## config.mk

```make
export PLATFORM = ihp-sg13g2
export DESIGN_NAME = saturation_ctrl
export DESIGN_NICKNAME = d
export VERILOG_FILES = /design/src/rtl/saturation_pkg.sv /design/src/rtl/saturation_ctrl_ramp.sv /design/src/rtl/saturation_ctrl.sv
export SDC_FILE = /design/constraint.sdc
export NUM_CORES = 1
export LEC_CHECK = 0
export BUFFER_PORTS_ARGS = -buffer_cell sg13g2_buf_4
export CAP_MARGIN = 30
export CELL_PAD_IN_SITES_DETAIL_PLACEMENT = 1
export CELL_PAD_IN_SITES_GLOBAL_PLACEMENT = 1
export CORE_MARGIN = 24
export CORE_UTILIZATION = 25
export CTS_BUF_LIST = sg13g2_buf_8
export DETAILED_ROUTE_END_ITERATION = 7
export GPL_ROUTABILITY_DRIVEN = 0
export PLACE_DENSITY = 0.54
export SYNTH_ARGS = -nofsm -noshare
export SYNTH_HDL_FRONTEND = slang
export SYNTH_HIERARCHICAL = 1
export SYNTH_SLANG_ARGS = --single-unit
export TNS_END_PERCENT = 30
```

## constraint.sdc

```tcl
create_clock -name clk -period 2.9 [get_ports clk]
set_input_delay 0.29 -clock clk [delete_from_list [all_inputs] [get_ports clk]]
set_output_delay 0.29 -clock clk [all_outputs]
set_load 0.02 [all_outputs]
```

## src/rtl/saturation_pkg.sv

```systemverilog
// Shared constants and enums for the saturation coefficient controller.
package saturation_pkg;
  localparam int COE_W_DEF = 16;

  // Power-on coefficient set {sat, ycoe0, ycoe1, ycoe2}
  localparam int RST_SAT   = 64;
  localparam int RST_YCOE0 = 19;
  localparam int RST_YCOE1 = 37;
  localparam int RST_YCOE2 = 9;

  typedef enum logic [1:0] {SAT = 2'd0, YCOE0 = 2'd1, YCOE1 = 2'd2, YCOE2 = 2'd3} cfg_addr_e;
  typedef enum logic [1:0] {IDLE = 2'd0, PEND = 2'd1, RAMP = 2'd2} state_e;
endpackage

```

## src/rtl/saturation_ctrl_ramp.sv

```systemverilog
// Saturation stepper: moves cur toward target by at most STEP, landing exactly on target.
module saturation_ctrl_ramp #(
  parameter int COE_W    = 16,
  parameter int SAT_STEP = 4
) (
  input  logic [COE_W-1:0] cur_i,
  input  logic [COE_W-1:0] target_i,
  output logic [COE_W-1:0] next_o,
  output logic             done_o
);
  localparam logic [COE_W-1:0] STEP = COE_W'(SAT_STEP);

  // Take a full step unless the remaining distance is within one step
  always_comb begin
    next_o = target_i;
    if (target_i > cur_i) begin
      if (target_i - cur_i > STEP) next_o = cur_i + STEP;
    end else if (cur_i - target_i > STEP) begin
      next_o = cur_i - STEP;
    end
  end

  assign done_o = (next_o == target_i);
endmodule

```

## src/rtl/saturation_ctrl.sv

```systemverilog
// Frame-synchronous coefficient controller: host writes shadow regs, a commit arms
// an atomic shadow->active copy on the next vsync rising edge (or on timeout).
// Optional feature macro: SATURATION_CTRL_RAMP_EN (saturation ramps per frame).
module saturation_ctrl
  import saturation_pkg::*;
#(
  parameter int COE_W      = COE_W_DEF,
  parameter int COE_MULT   = 64,
  parameter int SAT_MAX    = 192,
  parameter int VS_TIMEOUT = 2**20,
  parameter int SAT_STEP   = 4
) (
  input  logic             clk,
  input  logic             rst_n,
  input  logic             cfg_wr_i,
  input  logic [1:0]       cfg_addr_i,
  input  logic [COE_W-1:0] cfg_data_i,
  input  logic             cfg_commit_i,
  input  logic             vs_i,
  output logic [COE_W-1:0] saturation_o,
  output logic [COE_W-1:0] ycoe0_o,
  output logic [COE_W-1:0] ycoe1_o,
  output logic [COE_W-1:0] ycoe2_o,
  output logic             busy_o,
  output logic             apply_o,
  output logic             timeout_o
);
  localparam int CNT_W = (VS_TIMEOUT > 2) ? $clog2(VS_TIMEOUT) : 1;
  localparam logic [CNT_W-1:0] CNT_LAST = CNT_W'(VS_TIMEOUT - 1);
  localparam logic [3:0][COE_W-1:0] RST_SET = {COE_W'(RST_YCOE2), COE_W'(RST_YCOE1),
                                               COE_W'(RST_YCOE0), COE_W'(COE_MULT)};

  // Index 0 = sat, 1..3 = ycoe0..2 (matches cfg_addr_e)
  logic [3:0][COE_W-1:0] shadow_q, active_q;
  state_e                state_q, state_d;
  logic [CNT_W-1:0]      cnt_q;
  logic                  vs_q, apply_q, timeout_q;
  logic                  vs_rise, cnt_hit, apply, forced, step, retarget;
  logic [COE_W-1:0]      wr_data;

  assign vs_rise = vs_i & ~vs_q;
  assign cnt_hit = (cnt_q == CNT_LAST);

  // Saturation writes clamp to SAT_MAX; luma coefficients pass through
  always_comb begin
    wr_data = cfg_data_i;
    if (cfg_addr_i == SAT && cfg_data_i > COE_W'(SAT_MAX)) wr_data = COE_W'(SAT_MAX);
  end

`ifdef SATURATION_CTRL_RAMP_EN
  logic [COE_W-1:0] target_q, ramp_tgt, ramp_next;
  logic             retgt_q, ramp_done;

  // A fresh apply or an armed retarget steps toward the shadow sat, else the held target
  assign ramp_tgt = (state_q == PEND || retgt_q) ? shadow_q[SAT] : target_q;

  saturation_ctrl_ramp #(.COE_W(COE_W), .SAT_STEP(SAT_STEP)) u_ramp (
    .cur_i    (active_q[SAT]),
    .target_i (ramp_tgt),
    .next_o   (ramp_next),
    .done_o   (ramp_done)
  );
`endif

  // Next-state and apply decode
  always_comb begin
    state_d  = state_q;
    apply    = 1'b0;
    forced   = 1'b0;
    step     = 1'b0;
    retarget = 1'b0;
    case (state_q)
      IDLE: if (cfg_commit_i) state_d = PEND;
      PEND: if (vs_rise || cnt_hit) begin
        apply  = 1'b1;
        forced = ~vs_rise;
`ifdef SATURATION_CTRL_RAMP_EN
        state_d = ramp_done ? IDLE : RAMP;
`else
        state_d = IDLE;
`endif
      end
`ifdef SATURATION_CTRL_RAMP_EN
      RAMP: if (vs_rise) begin
        step     = 1'b1;
        retarget = retgt_q;
        // A commit landing on the final step must not be lost
        if (ramp_done) state_d = cfg_commit_i ? PEND : IDLE;
      end
`endif
      default: state_d = IDLE;
    endcase
  end

  // State, shadow/active sets, timeout counter and status flags
  always_ff @(posedge clk) begin
    if (!rst_n) begin
      state_q   <= IDLE;
      shadow_q  <= RST_SET;
      active_q  <= RST_SET;
      cnt_q     <= '0;
      vs_q      <= 1'b0;
      apply_q   <= 1'b0;
      timeout_q <= 1'b0;
`ifdef SATURATION_CTRL_RAMP_EN
      target_q  <= COE_W'(COE_MULT);
      retgt_q   <= 1'b0;
`endif
    end else begin
      state_q <= state_d;
      vs_q    <= vs_i;
      apply_q <= apply | step;
      if (cfg_wr_i) shadow_q[cfg_addr_i] <= wr_data;

      if (state_d == PEND && state_q != PEND) cnt_q <= '0;
      else if (state_q == PEND && !cnt_hit)   cnt_q <= cnt_q + 1'b1;

      if (apply) begin
        active_q[3:1] <= shadow_q[3:1];
        timeout_q     <= forced;
`ifdef SATURATION_CTRL_RAMP_EN
        active_q[SAT] <= ramp_next;
        target_q      <= shadow_q[SAT];
`else
        active_q[SAT] <= shadow_q[SAT];
`endif
      end

`ifdef SATURATION_CTRL_RAMP_EN
      if (step) begin
        active_q[SAT] <= ramp_next;
        if (retarget) begin
          target_q      <= shadow_q[SAT];
          active_q[3:1] <= shadow_q[3:1];
        end
      end
      // Commit during a ramp arms a retarget for the next frame edge
      if (step)                               retgt_q <= cfg_commit_i && state_d == RAMP;
      else if (state_q == RAMP && cfg_commit_i) retgt_q <= 1'b1;
`endif
    end
  end

  assign saturation_o = active_q[SAT];
  assign ycoe0_o      = active_q[YCOE0];
  assign ycoe1_o      = active_q[YCOE1];
  assign ycoe2_o      = active_q[YCOE2];
  assign busy_o       = (state_q != IDLE);
  assign apply_o      = apply_q;
  assign timeout_o    = timeout_q;
endmodule

```

==> PnR_summary.wiki, run 1 <==
{| class="wikitable"
! Metric !! Value
|-
| Primary flip-flop cell chosen by synthesis mapping || sg13g2_dfrbpq_1
|-
| Metal4 wire length || roughly 240 um
|-
| Number of antenna violations at the first check in global routing || 0
|-
| Detailed-routing wirelength on Metal2 || 20.1 mm
|-
| Clock transition at the registers of the reported paths || approximately 0.03 ns
|-
| Setup total negative slack || 0 ns
|-
| Residual antenna-violating net count after detailed routing || 0
|-
| Required time at the endpoint of the critical path || slightly above 3 ns
|-
| Ratio of cells with drive above 1 in the final layout || 12.5%
|-
| Clock root buffer || sg13g2_buf_8
|-
| Synthesis-to-finish area growth || 21.5%
|-
| I/O pin count || 90
|-
| Final Net Count || between 1000 and 1500
|-
| Number of flip-flops and latches in the synthesized netlist || 152
|-
| CP delay by family, top || simple AND/OR/NAND/NOR gates
|-
| Cell depth of the worst min-delay path || 2
|-
| Summed area of non-filler cells in the final layout || 18500 um^2
|-
| Post-Synthesis Mean Instance Area || about 16 um^2
|-
| Depth of the worst register-to-register path || 7
|-
| Slew Limit Fails || 0
|-
| Pwr Density || roughly 280 nW/um^2
|-
| Max incr delay on CP || about 0.35 ns
|-
| Instance count of the mapped netlist || 930
|-
| Setup repair after global routing missed its margin || false
|-
| # diodes || 0
|-
| Crit-path most repeated cell || sg13g2_buf_1
|-
| Yosys warning count || 3
|-
| Max-slew headroom at the worst pin || roughly 86%
|-
| Count of standard-cell rows || 64
|-
| Pin count of the biggest net entering global routing || 17
|-
| Metal3 wirelength from detailed routing || approximately 18 mm
|-
| Area after DPL || between 15000 and 20000 um^2
|-
| Die span in x || just under 300 um
|-
| Total global routing overflow || 0
|-
| Share of the cycle needed by the critical path after routing || between 60% and 70%
|-
| Reg-to-reg startpoint || cnt_q[7]
|-
| # clock sinks || 152
|-
| Vias per std cell || between 5 and 6
|-
| Num CTS Buffers || a little under 50
|-
| Vias || 7225
|-
| TritonCTS clock tree || built
|-
| Post-cts resize count || 0
|-
| Aggregate routed wire length || 37.9 mm
|-
| Max Root-Sink Buffers || 3
|-
| Leakage power summed over all cells || around 2600 nW
|-
| Tightest Hold Check Type || input pin to flop
|-
| Final hold violations || 0
|-
| Crit path buf inv count || 3
|-
| Filler cell count in the final layout || around 4300
|-
| Kind of critical path || flop to flop
|-
| Worst skew pair latency || between 0.3 and 0.4 ns
|-
| Type of element capturing the critical path || flop
|-
| Sequential area share after synthesis || 48.8%
|-
| Top fanout value on the critical path || 8
|-
| # H-tree levels || 5
|-
| Number of max-cap violations || 0
|-
| Final Hold Slack || ~0.14 ns
|-
| Initial core utilization || 25.6%
|-
| DRC violation count after routing || 0
|-
| Slack of the worst reg-to-reg path || ~1.1 ns
|-
| Core box area || just under 60000 um^2
|-
| Full die area || between 80000 and 90000 um^2
|-
| Slowest cell on the critical path || sg13g2_nand4_1
|-
| Library cell with the largest summed area after synthesis || sg13g2_dfrbpq_1
|-
| Number of max-fanout violations in the final report || 1
|-
| Critical path data arrival time || ~1.9 ns
|-
| DR iter-0 viols || between 200 and 250
|-
| Total number of tap cells || 0
|-
| Hold Startpoint || vs_i
|-
| Destination of the worst register-to-register timing path || ycoe0_o[2]
|-
| Global-route wire length before repair || 57.7 mm
|-
| Global-route usage over all layers || just under 6%
|-
| Total setup violations reported at the end of the flow || 0
|-
| Cell types with the highest counts after synthesis || sg13g2_dfrbpq_1 (152), sg13g2_nand3_1 (140), sg13g2_nand2_1 (97)
|-
| Sequential Area || 7450 um^2
|-
| Final critical path time including I/O delays and setup || 1.76 ns
|-
| Max Clock Freq || approximately 570 MHz
|-
| Ordered cell list for the critical path || and4_1, nand4_1, buf_1, buf_1, buf_1, nand2_1, nand3_1
|-
| Netlist area before placement || around 15000 um^2
|-
| Element type at the critical path start || flop
|-
| VDD IR max || roughly 0.010 V
|-
| Failing checks || max-fanout violations
|-
| Area used by multi-input combinational logic || roughly 6600 um^2
|-
| Post-CTS Repair Setup Buffers || 0
|-
| Number of hold buffers added after CTS || 0
|-
| Cell with the most instances after synthesis || sg13g2_dfrbpq_1
|-
| Via count of the first global-routing pass || just under 8000
|-
| Most area-consuming cells after synthesis || sg13g2_dfrbpq_1 (49%), sg13g2_nand3_1 (8.3%), sg13g2_and2_1 (5.5%)
|-
| Clock Skews || 0.00895 ns
|-
| Post-DP HPWL || roughly 30 mm
|-
| Uppermost signal routing layer after detailed routing || Metal5
|-
| Outcome || complete, but fails checks
|-
| Count of cell types in the netlist || 31
|-
| Vertical die dimension || between 200 and 300 um
|-
| Destination of the worst hold path || vs_q
|-
| Worst Tran Pin Value || between 0.3 and 0.4 ns
|-
| Proportion of netlist area held by the largest area contributor || between 40% and 50%
|-
| Number of buffer cells added on primary ports || 89
|-
| Post-detailed-route wirelength per cell || between 30 and 40 um
|-
| TritonRoute pass-1 iters || 4
|}
through the flow:
step | utilization, % | power [mW] | instances | setup WS [ns]
3_5_place_dp | 29.1 | 3.24 | 1194 | 1.07
5_1_grt | 31.1 | 5.34 | 1251 | 0.859
6_report | 31.1 | 5.16 | 1251 | 1.14
3_3_place_gp | 29.1 | 3.24 | 1194 | 1.06
4_1_cts | 31.1 | 5.21 | 1251 | 1.06
2_1_floorplan | - | 3.10 | 1081 | 1.76
registers in the layout, indices dropped and copies added, names as in the netlist:
| name | count |
|---|---|
| ycoe0_o | 16 |
| saturation_o | 16 |
| shadow_q | 64 |
| ycoe2_o | 16 |
| ycoe1_o | 16 |
| apply_o | 1 |
| vs_q | 1 |
| state_q | 1 |
| cnt_q | 20 |
| timeout_o | 1 |
worst max-delay path by stage:
stage                          start    endpoint  slack (ns)  depth (start not counted)
after floorplan           state_q[0]  ycoe0_o[4]        1.76                          8
after global placement      cnt_q[7]  ycoe1_o[6]        1.06                          7
after detailed placement    cnt_q[7]  ycoe1_o[6]        1.07                          7
after CTS                   cnt_q[7]  ycoe0_o[2]        1.06                          7
after global routing        cnt_q[7]  ycoe0_o[2]        0.86                          7
final                       cnt_q[7]  ycoe0_o[2]        1.14                          7
routing by layer:
metal   global-route usage, %  vias to the layer above
Metal2                   14.1                     3299
Metal4                      0                        2
Metal5                      0                        -
Metal3                   9.72                       50
Metal1                      -                     3874
layout by cell type (no fill, tap or decap), types with 49 or more instances in the layout:
master and count:
sg13g2_dfrbpq_1 152, sg13g2_tiehi 152, sg13g2_nand3_1 140, sg13g2_buf_1 115, sg13g2_nand2_1 97, sg13g2_and2_1 92
sg13g2_buf_4 89, sg13g2_and3_1 61, sg13g2_a22oi_1 55, sg13g2_a21oi_1 52, sg13g2_nor2_1 51, sg13g2_buf_8 49
power breakdown:
part / switching (mW) / total, mW / internal (mW)
sequential: 0.0296 / 2.92 / 2.89
combinational: 0.179 / 0.287 / 0.108
clock: 0.706 / 1.95 / 1.24
total: 0.915 / 5.16 / 4.25
cell type report:
cell class / instances / share of cell area [%]
sequential: 152 / 40.1
multi-input combinational: 671 / 35.4
timing repair buffer: 208 / 11.7
clock buffer: 49 / 6.23
tie: 152 / 5.95
inverter: 11 / 0.333
clock inverter: 8 / 0.235
cells by family (layout without fill, tap and decap cells):
| kind of cell | Yosys count | after routing | share of synthesized area [%] |
|---|---|---|---|
| other | 1 | 152 | 0.0476 |
| buffers and inverters | 106 | 276 | 8.07 |
| DFF | 152 | 152 | 48.8 |
| and+or+nand+nor | 512 | 512 | 31.8 |
| muxes | 20 | 20 | 2.38 |
| AOI/OAI and AO/OA | 139 | 139 | 8.94 |
(Power assumes the default switching activity.)
==> run 2, diff against run 1 <==
--- a/config.mk
+++ b/config.mk
@@ -14,7 +14,7 @@
 export CTS_BUF_LIST = sg13g2_buf_8
 export DETAILED_ROUTE_END_ITERATION = 7
 export GPL_ROUTABILITY_DRIVEN = 0
-export PLACE_DENSITY = 0.54
+export PLACE_DENSITY = 0.56
 export SYNTH_ARGS = -nofsm -noshare
 export SYNTH_HDL_FRONTEND = slang
 export SYNTH_HIERARCHICAL = 1
==> constraint.sdc (replaced) <==
create_clock -name clk -period 1.5 [get_ports clk]
set_input_delay 0.15 -clock clk [delete_from_list [all_inputs] [get_ports clk]]
set_output_delay 0.15 -clock clk [all_outputs]
set_load 0.02 [all_outputs]
==> run 2 against run 1 <==
The flow still finishes with violations (max-fanout violations). Cell count is 2.2% higher. Sequential power is 93% higher. Worst setup slack worse by 1.0 ns. Clock skew is 0.0023 ns lower. Critical path depth is 1 higher. Die area stayed put. Hold slack worse by 0.11 ns. Non-clock buffer count is 28 higher. Sequential cell count stayed put. Highest routed layer is now Metal4.
==> PnR_summary.wiki, run 2 (synthesis gave the netlist of run 1 again) <==
{| class="wikitable"
! Metric !! Value
|-
| Pwr Density || ~530 nW/um^2
|-
| Post-detailed-route wirelength per cell || 30.3 um
|-
| Register name with the most flops || shadow_q
|-
| Metal3 wirelength from detailed routing || around 18 mm
|-
| Vertical die dimension || just under 300 um
|-
| Outcome || complete, but fails checks
|-
| Final Power || 9.99 mW
|-
| Residual antenna-violating net count after detailed routing || 0
|-
| Total setup violations reported at the end of the flow || 0
|-
| Metal4 wire length || between 200 and 300 um
|-
| Clock Skews || ~0.0066 ns
|-
| Initial core utilization || about 26%
|-
| Most frequent cells in the layout || sg13g2_dfrbpq_1 (152), sg13g2_tiehi (152), sg13g2_nand3_1 (140), sg13g2_buf_1 (103), sg13g2_nand2_1 (97)
|-
| Leakage power summed over all cells || between 2000 and 3000 nW
|-
| I/O pin count || 90
|-
| Final hold violations || 0
|-
| Vias || 7324
|-
| Pin count of the biggest net entering global routing || 17
|-
| Share of the cycle needed by the critical path after routing || 93.9%
|-
| Critical path data arrival time || ~1.6 ns
|-
| Post-Place Setup Slack || 0.0915 ns
|-
| Area after DPL || roughly 18000 um^2
|-
| Uppermost signal routing layer after detailed routing || Metal4
|-
| Max-slew headroom at the worst pin || between 80% and 90%
|-
| Max Root-Sink Buffers || 3
|-
| Number of antenna violations at the first check in global routing || 0
|-
| Final critical path time including I/O delays and setup || about 1.4 ns
|-
| # diodes || 0
|-
| DR iter-0 viols || 268
|-
| Kind of critical path || input pin to flop
|-
| Worst Tran Pin Value || 0.282 ns
|-
| Setup total negative slack || 0 ns
|-
| TritonCTS clock tree || built
|-
| Setup repair after global routing missed its margin || false
|-
| # H-tree levels || 5
|-
| Total number of tap cells || 0
|-
| Clock root buffer || sg13g2_buf_8
|-
| Slew Limit Fails || 0
|-
| Vias per std cell || roughly 5.7
|-
| Count of standard-cell rows || 64
|-
| Final cell count without fillers || approximately 1300
|-
| Failing checks || max-fanout violations
|-
| Layout Utilization || 31.7%
|-
| Global-route usage over all layers || roughly 6%
|-
| Type of element capturing the critical path || flop
|-
| Post-DP HPWL || 30.1 mm
|-
| Largest regs || shadow_q x64, cnt_q x20
|-
| Max Clock Freq || between 700 and 800 MHz
|-
| Ratio of cells with drive above 1 in the final layout || between 10% and 20%
|-
| Number of max-fanout violations in the final report || 1
|-
| Destination of the worst hold path || shadow_q[45]
|-
| Number of buffer cells added on primary ports || ~90
|-
| Full die area || approximately 87000 um^2
|-
| TritonRoute pass-1 iters || 4
|-
| Core box area || between 50000 and 60000 um^2
|-
| Element type at the critical path start || input pin
|-
| Hold Startpoint || cfg_data_i[13]
|-
| Max FFs per register || 64
|-
| Destination of the worst register-to-register timing path || ycoe1_o[4]
|-
| Required time at the endpoint of the critical path || 1.68 ns
|-
| # clock sinks || roughly 150
|-
| Reg-to-reg startpoint || state_q[0]
|-
| Final Net Count || ~1300
|-
| Cell depth of the worst min-delay path || 3
|-
| Clock transition at the registers of the reported paths || ~0.030 ns
|-
| Via count of the first global-routing pass || around 7900
|-
| Total global routing overflow || 0
|-
| Final Hold Slack || 0.0370 ns
|-
| Worst skew pair latency || ~0.31 ns
|-
| Number of max-cap violations || 0
|-
| Slack of the critical path || 0.0915 ns
|-
| Synthesis-to-finish area growth || 24.1%
|-
| DRC violation count after routing || 0
|-
| Slack of the worst reg-to-reg path || between 0.1 and 0.15 ns
|-
| VDD IR max || between 0.01 and 0.015 V
|-
| Summed area of non-filler cells in the final layout || roughly 19000 um^2
|-
| Tightest Hold Check Type || input pin to flop
|-
| Aggregate routed wire length || 38.8 mm
|-
| Dpl cells || about 1200
|-
| Die span in x || roughly 300 um
|-
| Depth of the worst register-to-register path || 6
|-
| Detailed-routing wirelength on Metal2 || roughly 21 mm
|-
| Global-route wire length before repair || about 59 mm
|-
| Num CTS Buffers || 49
|-
| Top fanout value on the critical path || 7
|}
-- run 2: cell count changes in the layout (fill, tap and decap cells not counted) --
cell,before,now
sg13g2_and4_1,6,5
sg13g2_buf_4,89,95
sg13g2_dlygate4sd3_1,0,1
sg13g2_buf_1,115,103
sg13g2_buf_2,4,32
sg13g2_and4_2,0,1
sg13g2_buf_8,49,54
-- run 2: metal layers --
metal / GRT usage [%] / vias up
Metal5: 0 / -
Metal4: 0 / 0
Metal3: 9.80 / 53
Metal2: 14.5 / 3341
Metal1: - / 3930
-- run 2: power breakdown --
part           switching (mW)  internal (mW)  total [mW]
sequential             0.0562           5.59        5.65
combinational           0.353          0.221       0.574
clock                    1.36           2.41        3.77
total                    1.77           8.22        9.99
-- run 2: final cells by class --
class                   instances  area, um^2
clock inverters                 8        43.5
inverters                      11        61.7
fillers                      4333       40700
tie cells                     152        1100
clock buffers                  49        1160
multi-input cells             671        6580
repair buffers                236        2550
flip-flops and latches        152        7450
-- run 2: what timing repair did --
action	CTS	global route
resized for setup	0	1
hold endpoints to repair	1	0
endpoints found under the setup margin	0	21
setup buffers	0	2
hold buffers	1	0
-- run 2: critical path, cell delays in order --
cell and delay [ns]:
sg13g2_dlygate4sd3_1 0.39, sg13g2_buf_4 0.12, sg13g2_nand3b_1 0.23, sg13g2_buf_2 0.20, sg13g2_buf_1 0.17, sg13g2_and3_1 0.14
sg13g2_a22oi_1 0.09, sg13g2_nand3_1 0.09
-- run 2: worst max-delay path by stage --
| stage | startpoint | endpoint | slack, ns |
|---|---|---|---|
| 2_1_floorplan | state_q[0] | ycoe0_o[4] | 0.36 |
| 3_3_place_gp | cnt_q[12] | ycoe2_o[2] | 0.15 |
| 3_5_place_dp | cnt_q[3] | ycoe0_o[6] | 0.09 |
| 4_1_cts | cnt_q[3] | ycoe0_o[13] | 0.07 |
| 5_1_grt | vs_i | ycoe1_o[4] | 0.004 |
| 6_report | vs_i | ycoe1_o[4] | 0.09 |
==> run 3, diff against run 2 <==
--- a/config.mk
+++ b/config.mk
@@ -15,6 +15,7 @@
 export DETAILED_ROUTE_END_ITERATION = 7
 export GPL_ROUTABILITY_DRIVEN = 0
 export PLACE_DENSITY = 0.56
+export RECOVER_POWER = 25
 export SYNTH_ARGS = -nofsm -noshare
 export SYNTH_HDL_FRONTEND = slang
 export SYNTH_HIERARCHICAL = 1
==> run 3 against run 2 <==
The flow still finishes with violations (max-fanout violations). First-iteration DRC count fell by 3.0%. Sequential share of layout area rose by 0.27 points. Final area fell by 0.69%. Clock-buffer cell count did not move. Critical path type unchanged. Clock skew barely moved. Maximum frequency fell by 0.53%. Critical path depth did not move.
==> PnR_summary.wiki, run 3 (synthesis gave the netlist of run 1 again) <==
{| class="wikitable"
! Metric !! Value
|-
| Outcome || complete, but fails checks
|-
| Failing checks || max-fanout violations
|-
| Total number of tap cells || 0
|-
| Max-slew headroom at the worst pin || 83.9%
|-
| Metal4 wire length || 453 um
|-
| Leakage power summed over all cells || about 2500 nW
|-
| Final hold violations || 0
|-
| Pin count of the biggest net entering global routing || 17
|-
| Number of antenna violations at the first check in global routing || 0
|-
| Uppermost signal routing layer after detailed routing || Metal4
|-
| Metal3 wirelength from detailed routing || around 18 mm
|-
| Residual antenna-violating net count after detailed routing || 0
|-
| Worst skew pair latency || 0.31 ns
|-
| Cell depth of the worst min-delay path || 3
|-
| Post-detailed-route wirelength per cell || around 30 um
|-
| DRC violation count after routing || 0
|-
| Most frequent cells in the layout || sg13g2_dfrbpq_1 (152), sg13g2_tiehi (152), sg13g2_nand3_1 (140), sg13g2_buf_1 (121), sg13g2_nand2_1 (97)
|-
| Final critical path time including I/O delays and setup || ~1.4 ns
|-
| Dpl cells || 1219
|-
| Detailed-routing wirelength on Metal2 || 20.7 mm
|-
| Slew Limit Fails || 0
|-
| Vias || between 7000 and 8000
|-
| DR iter-0 viols || 260
|-
| Num CTS Buffers || 49
|-
| Tightest Hold Check Type || input pin to flop
|-
| # H-tree levels || 5
|-
| Kind of critical path || input pin to flop
|-
| Core box area || ~60000 um^2
|-
| Destination of the worst hold path || shadow_q[45]
|-
| Share of the cycle needed by the critical path after routing || about 94%
|-
| Global-route wire length before repair || 58.6 mm
|-
| Type of element capturing the critical path || flop
|-
| Clock transition at the registers of the reported paths || ~0.030 ns
|-
| Initial core utilization || roughly 26%
|-
| # clock sinks || 152
|-
| Hold Startpoint || cfg_data_i[13]
|-
| Number of buffer cells added on primary ports || between 80 and 90
|-
| Post-DP HPWL || 30.1 mm
|-
| Via count of the first global-routing pass || between 7000 and 8000
|-
| Setup repair after global routing missed its margin || false
|-
| Worst Tran Pin Value || just over 0.4 ns
|-
| Die span in x || between 200 and 300 um
|-
| Final Net Count || 1296
|-
| Element type at the critical path start || input pin
|-
| Final Power || ~10 mW
|-
| Final Hold Slack || approximately 0.038 ns
|-
| Destination of the worst register-to-register timing path || ycoe1_o[4]
|-
| Largest regs || shadow_q x64, cnt_q x20
|-
| Full die area || 87100 um^2
|-
| I/O pin count || 90
|-
| TritonRoute pass-1 iters || 4
|-
| # diodes || 0
|-
| Vias per std cell || 5.77
|-
| Slack of the critical path || between 0.08 and 0.09 ns
|-
| Slack of the worst reg-to-reg path || 0.14 ns
|-
| Reg-to-reg startpoint || state_q[0]
|-
| Number of max-fanout violations in the final report || 1
|-
| Aggregate routed wire length || about 39 mm
|-
| Critical path data arrival time || approximately 1.6 ns
|-
| Top fanout value on the critical path || 7
|-
| Required time at the endpoint of the critical path || about 1.7 ns
|-
| Total setup violations reported at the end of the flow || 0
|-
| Max Root-Sink Buffers || 3
|-
| Ratio of cells with drive above 1 in the final layout || around 14%
|-
| Depth of the worst register-to-register path || 6
|-
| Max Clock Freq || roughly 710 MHz
|-
| TritonCTS clock tree || built
|-
| Setup total negative slack || 0 ns
|-
| Number of max-cap violations || 0
|-
| Pwr Density || 531 nW/um^2
|-
| Count of standard-cell rows || 64
|-
| Synthesis-to-finish area growth || 23.2%
|-
| VDD IR max || 0.0112 V
|-
| Global-route usage over all layers || under 10%
|-
| Total global routing overflow || 0
|-
| Final cell count without fillers || 1279
|-
| Post-Place Setup Slack || around 0.091 ns
|-
| Vertical die dimension || ~300 um
|-
| Register name with the most flops || shadow_q
|-
| Max FFs per register || 64
|-
| Clock root buffer || sg13g2_buf_8
|-
| Clock Skews || 0.00707 ns
|-
| Startpoint of the worst setup timing path || vs_i
|}
[run 3: cell count changes in the layout (fill, tap and decap cells not counted)]
cell	previous run	this run
sg13g2_nor2_1	51	52
sg13g2_buf_2	32	30
sg13g2_nor2_2	1	0
sg13g2_buf_1	103	121
sg13g2_a21oi_1	52	53
sg13g2_inv_2	1	0
sg13g2_buf_4	95	79
sg13g2_a21oi_2	1	0
sg13g2_inv_1	18	19
[run 3: layout make-up]
type	count	area [um^2]
Fill cell	4347	40900
Sequential cell	152	7450
Multi-Input combinational cell	671	6570
Timing Repair Buffer	236	2430
Clock buffer	49	1160
Tie cell	152	1100
Inverter	11	59.9
Clock inverter	8	43.5
[run 3: how the worst max path moves through the flow]
stage          cells after the start  slack (ns)          end
3_3_place_gp                       6        0.15   ycoe2_o[2]
3_5_place_dp                       7        0.09   ycoe0_o[6]
6_report                           8        0.08   ycoe1_o[4]
4_1_cts                            7        0.07  ycoe0_o[13]
2_1_floorplan                      8        0.36   ycoe0_o[4]
5_1_grt                            8       0.004   ycoe1_o[4]
[run 3: per-stage QoR]
| step | util [%] | area (um^2) |
|---|---|---|
| global placement | 29.7 | 17700 |
| finish | 31.5 | 18800 |
| floorplan | - | 16400 |
| global route | 31.5 | 18800 |
| CTS | 31.7 | 18900 |
| detailed placement | 29.7 | 17700 |
[run 3: what timing repair did]
item | 4_1_cts | 5_1_grt
endpoints found under the hold margin | 1 | 0
setup endpoints to repair | 0 | 21
setup buffers | 0 | 2
gates resized for setup | 0 | 1
hold buffers | 1 | 0
[run 3: power by group]
part / switching (mW) / internal [mW]
Sequential: 0.0553 / 5.59
Combinational: 0.352 / 0.210
Clock: 1.37 / 2.41
Total: 1.77 / 8.21
[run 3: critical path: stages]
cell                  delay (ns)
sg13g2_dlygate4sd3_1        0.39
sg13g2_buf_4                0.12
sg13g2_nand3b_1             0.23
sg13g2_buf_2                0.20
sg13g2_buf_1                0.17
sg13g2_and3_1               0.14
sg13g2_a22oi_1              0.09
sg13g2_nand3_1              0.09
[run 3: routing by layer]
layer / vias to the layer above / GRT usage [%]
Metal5: - / 0
Metal4: 0 / 0
Metal3: 78 / 9.80
Metal2: 3363 / 14.5
Metal1: 3937 / -
